## src/rtl/display_scan_controller_pkg.sv

```systemverilog
// Shared constants and state encoding for the multiplexed seven-segment scan controller.
package display_scan_controller_pkg;

    localparam int DIGIT_W    = 4;
    localparam int MAX_DIGITS = 8;

    // Sliced down to NUM_DIGITS by the user; common-anode selects are active low.
    localparam logic [MAX_DIGITS-1:0] SEL_OFF = '1;

    typedef enum logic {
        ST_OFF  = 1'b0,
        ST_SCAN = 1'b1
    } scan_state_e;

endpackage

```

## src/rtl/scan_prescaler.sv

```systemverilog
// Slot-duration counter: counts 0..PRESCALE-1 while running and flags the last count of each slot.
module scan_prescaler #(
    parameter int PRESCALE = 50000
) (
    input  logic clk,
    input  logic reset,
    input  logic clear,
    output logic tick
);

    localparam int CNT_W = (PRESCALE > 1) ? $clog2(PRESCALE) : 1;
    localparam logic [CNT_W-1:0] LAST = CNT_W'(PRESCALE - 1);

    logic [CNT_W-1:0] count_q, count_d;

    always_comb begin
        count_d = count_q;
        tick    = 1'b0;
        if (clear) begin
            count_d = '0;
        end else if (count_q == LAST) begin
            count_d = '0;
            tick    = 1'b1;
        end else begin
            count_d = count_q + 1'b1;
        end
    end

    always_ff @(posedge clk or posedge reset) begin
        if (reset) begin
            count_q <= '0;
        end else begin
            count_q <= count_d;
        end
    end

endmodule

```

## src/rtl/display_scan_controller.sv

```systemverilog
// Time-multiplexes one hex decoder across NUM_DIGITS common-anode digits, committing
// newly loaded values only at frame boundaries so a frame never mixes old and new digits.
module display_scan_controller
    import display_scan_controller_pkg::*;
#(
    parameter int NUM_DIGITS = 4,
    parameter int PRESCALE   = 50000
) (
    input  logic                          clk,
    input  logic                          reset,
    input  logic                          en,
    input  logic                          blank_lz,
    input  logic                          load,
    input  logic [DIGIT_W*NUM_DIGITS-1:0] value,
    output logic                          ack,
    output logic [DIGIT_W-1:0]            digit_code,
    output logic [NUM_DIGITS-1:0]         digit_sel,
    output logic                          frame_start
);

    localparam int VAL_W = DIGIT_W * NUM_DIGITS;
    localparam int IDX_W = (NUM_DIGITS > 1) ? $clog2(NUM_DIGITS) : 1;
    localparam logic [IDX_W-1:0] LAST_IDX = IDX_W'(NUM_DIGITS - 1);

    scan_state_e             state_q, state_d;
    logic [IDX_W-1:0]        idx_q, idx_d;
    logic [VAL_W-1:0]        display_q, display_d;
    logic [VAL_W-1:0]        shadow_q, shadow_d;
    logic                    pending_q, pending_d;
    logic                    ack_q, ack_d;
    logic                    frame_start_q, frame_start_d;
    logic [DIGIT_W-1:0]      digit_code_q, digit_code_d;
    logic [NUM_DIGITS-1:0]   digit_sel_q, digit_sel_d;

    logic                    clear;
    logic                    tick;
    logic                    running;
    logic                    boundary;
    logic                    commit;
    logic                    zero_run;
    logic [NUM_DIGITS-1:0]   lz_blank;

    assign running = (state_q == ST_SCAN) && en;
    assign clear   = !running;

    scan_prescaler #(
        .PRESCALE (PRESCALE)
    ) u_prescaler (
        .clk   (clk),
        .reset (reset),
        .clear (clear),
        .tick  (tick)
    );

    // Outputs are registered from the next-cycle slot so the pins line up with the slot being entered.
    always_comb begin
        state_d       = en ? ST_SCAN : ST_OFF;
        idx_d         = '0;
        boundary      = 1'b0;
        if (running) begin
            idx_d = idx_q;
            if (tick) begin
                idx_d    = (idx_q == LAST_IDX) ? '0 : idx_q + 1'b1;
                boundary = (idx_q == LAST_IDX);
            end
        end

        // A load arriving with a commit refills the shadow and stays pending for the next frame.
        commit        = pending_q && (boundary || (state_q == ST_OFF));
        display_d     = commit ? shadow_q : display_q;
        shadow_d      = load ? value : shadow_q;
        pending_d     = load || (pending_q && !commit);
        ack_d         = commit;
        frame_start_d = (state_d == ST_SCAN) && ((state_q == ST_OFF) || boundary);

        lz_blank = '0;
        zero_run = 1'b1;
        for (int i = NUM_DIGITS - 1; i >= 1; i--) begin
            zero_run    = zero_run && (display_d[i*DIGIT_W +: DIGIT_W] == '0);
            lz_blank[i] = zero_run;
        end

        digit_code_d = '0;
        digit_sel_d  = SEL_OFF[NUM_DIGITS-1:0];
        if (state_d == ST_SCAN) begin
            digit_code_d = display_d[int'(idx_d)*DIGIT_W +: DIGIT_W];
            if (!(blank_lz && lz_blank[idx_d])) begin
                digit_sel_d[idx_d] = 1'b0;
            end
        end
    end

    always_ff @(posedge clk or posedge reset) begin
        if (reset) begin
            state_q       <= ST_OFF;
            idx_q         <= '0;
            display_q     <= '0;
            shadow_q      <= '0;
            pending_q     <= 1'b0;
            ack_q         <= 1'b0;
            frame_start_q <= 1'b0;
            digit_code_q  <= '0;
            digit_sel_q   <= SEL_OFF[NUM_DIGITS-1:0];
        end else begin
            state_q       <= state_d;
            idx_q         <= idx_d;
            display_q     <= display_d;
            shadow_q      <= shadow_d;
            pending_q     <= pending_d;
            ack_q         <= ack_d;
            frame_start_q <= frame_start_d;
            digit_code_q  <= digit_code_d;
            digit_sel_q   <= digit_sel_d;
        end
    end

    assign ack         = ack_q;
    assign frame_start = frame_start_q;
    assign digit_code  = digit_code_q;
    assign digit_sel   = digit_sel_q;

endmodule

```

## config.mk

```make
export PLATFORM = asap7
export DESIGN_NAME = display_scan_controller
export DESIGN_NICKNAME = d
export VERILOG_FILES = /design/src/rtl/display_scan_controller_pkg.sv /design/src/rtl/scan_prescaler.sv /design/src/rtl/display_scan_controller.sv
export SDC_FILE = /design/constraint.sdc
export NUM_CORES = 1
export LEC_CHECK = 0
export ABC_CLOCK_PERIOD_IN_PS = 430
export BUFFER_PORTS_ARGS = -buffer_cell BUFx2_ASAP7_75t_R
export CAP_MARGIN = 40
export CORE_UTILIZATION = 59
export CORNER = TC
export DETAILED_ROUTE_END_ITERATION = 16
export PLACE_DENSITY = 0.81
export SYNTH_ARGS = -nofsm -noshare
export SYNTH_HDL_FRONTEND = slang
export SYNTH_SLANG_ARGS = --single-unit
```

## constraint.sdc

```tcl
# times in ps, capacitances in fF
create_clock -name clk -period 430 [get_ports clk]
set_input_delay 21.5 -clock clk [delete_from_list [all_inputs] [get_ports clk]]
set_output_delay 21.5 -clock clk [all_outputs]
set_load 1 [all_outputs]
```

==> results of run 1 <==
-- worst paths after layout --
kind                                          end  slack, ps
min                        u_prescaler.count_q[8]          4
min reg2reg                         display_q[13]         57
max                                  digit_sel[1]         20
min in group clk                     shadow_q[14]          7
max reg2reg                          digit_sel[1]         20
max in group asynchronous             shadow_q[7]        304
-- per-stage QoR --
step	worst slack [ps]	instance area, um2	hold WS, ps	utilization [%]
2_1_floorplan	27.7	47.6	11.1	-
3_3_place_gp	37.6	51.0	40.0	67.9
3_5_place_dp	33.2	51.0	40.1	67.9
4_1_cts	23.7	55.0	1.20	73.2
5_1_grt	11.5	55.7	-0.148	74.1
6_report	19.6	55.7	4.49	74.1
-- cells in the final DEF (no fill, tap or decap), drive strengths merged --
cell       count
OA22           1
NAND2         33
OAI21          7
OA211          9
INV           43
AOI21         10
OA21          31
AND5           5
XOR2           1
TIEHI         62
OR4            4
OA31           2
DFFASRHQN     62
AND3          21
XNOR2          3
BUF           93
AO211          2
AOI211         1
AO221          2
OR2            7
AND2           6
OR3           10
AO21           4
OR5            4
AO31           1
AND4           6
NOR2           6
-- critical path, delay by kind of cell (launching register included) --
kind | cells | cell delay (ps)
flip-flops | 1 | 76
AO/OA/AOI/OAI | 2 | 56
buffers and inverters | 1 | 19
AND/OR/NAND/NOR | 5 | 237
-- power by group --
group / switching [mW] / internal (mW)
registers: 0.00925 / 0.144
logic: 0.0299 / 0.0287
clock network: 0.0686 / 0.0289
total: 0.108 / 0.202
-- metal layers --
layer / vias to the layer above / part of all wire, %
M7: - / 0
M6: 0 / 0
M4: 25 / 11
M5: 0 / 3.2
M2: 1706 / 37
M1: 1209 / -
M3: 204 / 49
-- area by class of cell --
cell class	instances	area, um2
multi-input cells	176	18.4
inverters	36	1.71
clock inverters	7	0.598
flip-flops and latches	62	23.5
tie cells	62	2.71
repair buffers	84	6.23
fillers	373	19.5
well taps	64	1.87
clock buffers	9	0.656
-- what timing repair did --
item | CTS | global route
endpoints found under the hold margin | 45 | 10
endpoints found under the setup margin | 0 | 0
hold buffers | 38 | 9
-- registers in the layout, summed over array words and instances, names as in the netlist --
name                 count
ack                      1
digit_code               4
digit_sel                4
display_q               16
frame_start              1
idx_q                    2
pending_q                1
shadow_q                16
state_q                  1
u_prescaler.count_q     16
-- cell families after synthesis --
| group | synth area share, % |
|---|---|
| simple gates | 21.0 |
| other cells | 0.0974 |
| buf+inv | 6.59 |
| xor+xnor | 1.43 |
| flops | 52.4 |
| compound gates | 18.5 |
==> summary.txt, run 1 <==
Place
  – Gpl congestion: 0.588
  – Dpl cells: 437
  – PortBufs: 30
  – Post-detail-place hpwl: 558 um

Layout
  – Ant diodes: 0
  – Share of layout cells above drive strength 1: 38.5%
  – Area grow syn2layout: 24.0%
  – Finished Layout Cells: 500
  – Fin nets: 452

Global routing
  – M4 usage: 2.85%
  – First-pass GRT wire length: 1.30 mm
  – Largest net degree at the start of global routing: 39
  – Vias in the first global route: 2857
  – GRT Overall Usage: 8.97%
  – GR Overflow Total: 0
  – Global routing usage on M3: 17.3%
  – Gr busiest metal: M2
  – GRT M2 Usage: 20.8%

Timing
  – Setup violations, final: 0
  – Fmax: 2440 MHz
  – Worst-Margin Slew: 150 ps
  – Fin. Hold Viols: 0
  – Final slew viol count: 0
  – Setup_tns: 0 ps
  – Fin Clk Skew: 6.59 ps
  – Slew headroom: 53.1%
  – Period minus WS final: 410 ps
  – RSZ-0062 raised after global routing: no
  – Final Cycle Share: 95.4%

Yosys
  – Mapped Cells: 286
  – Distinct cells, synth: 35
  – Synth top cells by count: 62 x DFFASRHQNx1, 34 x INVx1, 33 x NAND2x1
  – Post-synthesis sequential area ratio: 52.4%
  – Area contributors post-synth: DFFASRHQNx1 52%, OA21x2 7.0%, NAND2x1 6.4%
  – Area share of the largest cell type after synthesis: 52.4%
  – Yosys top cell by area: DFFASRHQNx1
  – Syn Std Cell Area: 44.9 um2
  – Synthesis Warnings: 1
  – Count leader, synth: DFFASRHQNx1
  – Top FF cell, synth: DFFASRHQNx1
  – Mapped Avg Cell Area: 0.157 um2
  – Flops & latches, synth: 62
  – Asr flop ratio synth: 100%

Worst setup path
  – WS Path Type: reg -> reg
  – CP max stage delay: 76 ps
  – Reg-to-Reg Start: u_prescaler.count_q[3]
  – Crit path from: u_prescaler.count_q[3]
  – CP Data Arrival Time: 457 ps
  – Crit Path Max Fanout: 22
  – Slowest-stage cell, CP: DFFASRHQNx1
  – CP startpoint kind: flop
  – Crit-path cells: OR4x2 -> OR4x1 -> OR5x1 -> AND2x6 -> INVx8 -> AND5x1 -> OA31x2 -> AO31x2
  – Critical Path RT: 477 ps
  – CP Capture Type: flop
  – R2R cell count: 8

Floorplan
  – Die height: 10.7 um
  – Die area: 115 um2
  – Initial Utilization: 59.8%
  – Num rows: 32
  – Die width: 10.7 um
  – # IOs: 31
  – Core area: 75.1 um2

Route
  – M3 WL: 386 um
  – Wl on M2: 290 um
  – Via count: 3144
  – First DRT Iteration DRCs: 103
  – M4 WL: 90 um
  – Vias per cell: 6.29
  – Post-Route WL: 792 um
  – Drt pass-1 iters: 4
  – ANT nets after route: 0
  – Drc violations: 0
  – WL/cell: 1.58 um

Worst hold path
  – HP Class: in -> async

CTS
  – CTS tree: built
  – Clock transition at path regs: 36 ps
  – Clock Latency Late Sink: 65 ps
  – Post-CTS Setup Bufs: 0
  – Clk buf depth: 2
  – Cts bufs inserted: 9
  – Post_cts resized: 0
  – Root buf cell: BUFx2
  – Htree depth: 3
  – Clk sinks: 62

Power and ir drop
  – PD cells: 5560 nW/um2
  – Peak supply drop: 1460 uV
  – Total Power: 0.310 mW
  – Leak Pwr: 36.9 nW

Run
  – Max-Cap Viols: 0

Outcome
  – Outcome: complete, no violations
(Power assumes the default switching activity.)
==> run 2: changes to the inputs <==
--- a/config.mk
+++ b/config.mk
@@ -8,10 +8,9 @@
 export ABC_CLOCK_PERIOD_IN_PS = 430
 export BUFFER_PORTS_ARGS = -buffer_cell BUFx2_ASAP7_75t_R
 export CAP_MARGIN = 40
-export CORE_UTILIZATION = 59
+export CORE_UTILIZATION = 40
 export CORNER = TC
 export DETAILED_ROUTE_END_ITERATION = 16
-export PLACE_DENSITY = 0.81
 export SYNTH_ARGS = -nofsm -noshare
 export SYNTH_HDL_FRONTEND = slang
 export SYNTH_SLANG_ARGS = --single-unit
==> summary.txt, run 2 (synthesis results as in run 1) <==
CTS
  – Clk buf depth: 2 (unchanged)
  – Clock transition at path regs: 32 ps (-4 ps)
  – Clock Latency Late Sink: 64 ps (about the same)
  – Root buf cell: BUFx2
  – CTS tree: built
  – Cts bufs inserted: 9 (unchanged)
  – Clk sinks: 62 (unchanged)
  – Htree depth: 3 (unchanged)
  – Post-CTS Setup Bufs: 0 (unchanged)

Worst setup path
  – FF-to-FF End: digit_sel[1]
  – Buf/Inv on CP: 1 (unchanged)
  – Crit Path Max Fanout: 22 (unchanged)
  – CP Capture Type: flop
  – WS Path Type: reg -> reg
  – CP Capture Point: digit_sel[1]
  – Crit-path cells: OR4x2 -> OR4x1 -> OR5x1 -> AND2x6 -> INVx8 -> AND5x1 -> OA31x2 -> AO31x2
  – Crit path from: u_prescaler.count_q[3]
  – Critical Path RT: 477 ps (about the same)
  – CP max stage delay: 75 ps (about the same)
  – CP startpoint kind: flop
  – CP Data Arrival Time: 456 ps (about the same)
  – Reg-to-Reg Start: u_prescaler.count_q[3]
  – R2R cell count: 8 (unchanged)
  – Family with the most delay on the worst path: simple AND/OR/NAND/NOR gates
  – WP depth: 8 (unchanged)
  – Slowest-stage cell, CP: DFFASRHQNx1
  – Flop-to-flop setup slack: 22 ps (+2 ps)

Place
  – DP Area: 51.3 um2 (+0.69%)
  – Dpl cells: 449 (+2.7%)
  – Pre-CTS WS: 29.3 ps (-3.92 ps)
  – Post-detail-place hpwl: 580 um (+3.8%)
  – PortBufs: 30 (unchanged)
  – Gpl congestion: 0.543 (-7.6%)

Layout
  – Finished Layout Cells: 503 (+0.60%)
  – Core Util, Final: 51.6% (-22 points)
  – Commonest non-fill, non-tap cell in the layout: BUFx2
  – Largest regs: display_q x16, shadow_q x16, u_prescaler.count_q x16
  – Ant diodes: 0 (unchanged)
  – Post-route cell area: 55.8 um2 (+0.26%)
  – Most frequent cells in the layout: 77 x BUFx2, 62 x DFFASRHQNx1, 62 x TIEHIx1
  – Share of layout cells above drive strength 1: 37.2% (-1.3 points)
  – Area grow syn2layout: 24.3%
  – Fin nets: 443 (-2.0%)

Run
  – Max-Cap Viols: 0 (unchanged)

Route
  – Post-Route WL: 783 um (-1.1%)
  – Drt pass-1 iters: 3 (-1)
  – ANT nets after route: 0 (unchanged)
  – First DRT Iteration DRCs: 107 (+3.9%)
  – WL/cell: 1.56 um (-1.7%)
  – Drc violations: 0 (unchanged)
  – Via count: 3035 (-3.5%)
  – Vias per cell: 6.03 (-4.0%)

Floorplan
  – Core area: 108 um2 (+44%)
  – Die width: 12.6 um (+17%)
  – Num rows: 38 (+19%)
  – Die area: 159 um2 (+38%)
  – # IOs: 31 (unchanged)
  – Die height: 12.6 um (+17%)
  – Initial Utilization: 41.6% (-18 points)

Power and ir drop
  – PD cells: 6000 nW/um2 (+8.0%)
  – Net Sw Power: 0.102 mW (-5.2%)
  – Seq pwr share: 45.8% (-3.8 points)
  – Comb power frac: 16.9% (-2.0 points)
  – Pint: 0.233 mW (+15%)
  – Clock power share: 37.3% (+5.8 points)
  – Peak supply drop: 2160 uV (+48%)
  – Total Power: 0.335 mW (+8.2%)
  – Switching Share: 30.5% (-4.3 points)
  – Leak Pwr: 37.1 nW (+0.44%)

Timing
  – Setup violations, final: 0 (unchanged)
  – Fin Clk Skew: 6.03 ps (-0.564 ps)
  – Slew headroom: 49.4% (-3.7 points)
  – Final Cycle Share: 95.0% (-0.47 points)
  – Setup_tns: 0 ps (unchanged)
  – Period minus WS final: 408 ps (-2.03 ps)
  – Worst-Margin Slew: 162 ps (+11.7 ps)
  – Fmax: 2450 MHz (+0.50%)
  – RSZ-0062 raised after global routing: no
  – Final slew viol count: 0 (unchanged)
  – Fin. Hold Viols: 0 (unchanged)
  – Min Hold Slack: 4.87 ps (+0.379 ps)
  – Setup ws final: 21.6 ps (+2.03 ps)

Global routing
  – GRT Overall Usage: 6.31% (-2.7 points)
  – Vias in the first global route: 2741 (-4.1%)
  – GR Overflow Total: 0 (unchanged)
  – Largest net degree at the start of global routing: 36 (-7.7%)
  – First-pass GRT wire length: 1.32 mm (+1.4%)

Worst hold path
  – HP Class: in -> async

Outcome
  – Outcome: complete, no violations
[run 2: cell count changes in the layout (fill, tap and decap cells not counted), sizes merged]
cell  previous run  this run
INV             43        39
BUF             93        88
[run 2: area by class of cell]
class	count	area [um2]
clock buffer	13	1.44
multi-input combinational	176	18.4
tie	62	2.71
timing repair buffer	75	5.57
clock inverter	3	0.262
fill	563	52.2
tap	76	2.22
inverter	36	1.71
sequential	62	23.5
[run 2: routing by layer]
metal | global-route usage (%) | wire (um)
M3 | 10.8 | 348
M4 | 2.22 | 57
M6 | 0 | 0
M2 | 15.9 | 356
M7 | 0 | 0
M5 | 2.49 | 21
[run 2: power by group through the flow]
stage / sequential (mW) / combinational [mW] / clock, mW
floorplan: 0.157 / 0.0432 / 0
global placement: 0.158 / 0.0508 / 0
detailed placement: 0.158 / 0.0511 / 0
CTS: 0.153 / 0.0567 / 0.127
global route: 0.154 / 0.0602 / 0.133
finish: 0.153 / 0.0568 / 0.125
[run 2: how the worst min path moves through the flow]
stage / startpoint / end / cells after the start
finish: reset / u_prescaler.count_q[11] / 3
global route: value[1] / shadow_q[1] / 4
CTS: en / u_prescaler.count_q[1] / 3
detailed placement: en / state_q / 1
global placement: en / state_q / 1
floorplan: en / state_q / 0
[run 2: what timing repair did]
action,CTS,global route
endpoints found under the setup margin,0,0
resized for setup,0,0
hold endpoints to repair,51,3
hold buffers,37,1
[run 2: worst register-to-register path, stage by stage, from the launching register on]
cell         delay (ps)
DFFASRHQNx1          75
OR4x2                62
OR4x1                42
OR5x1                56
AND2x6               37
INVx8                20
AND5x1               46
OA31x2               33
AO31x2               21
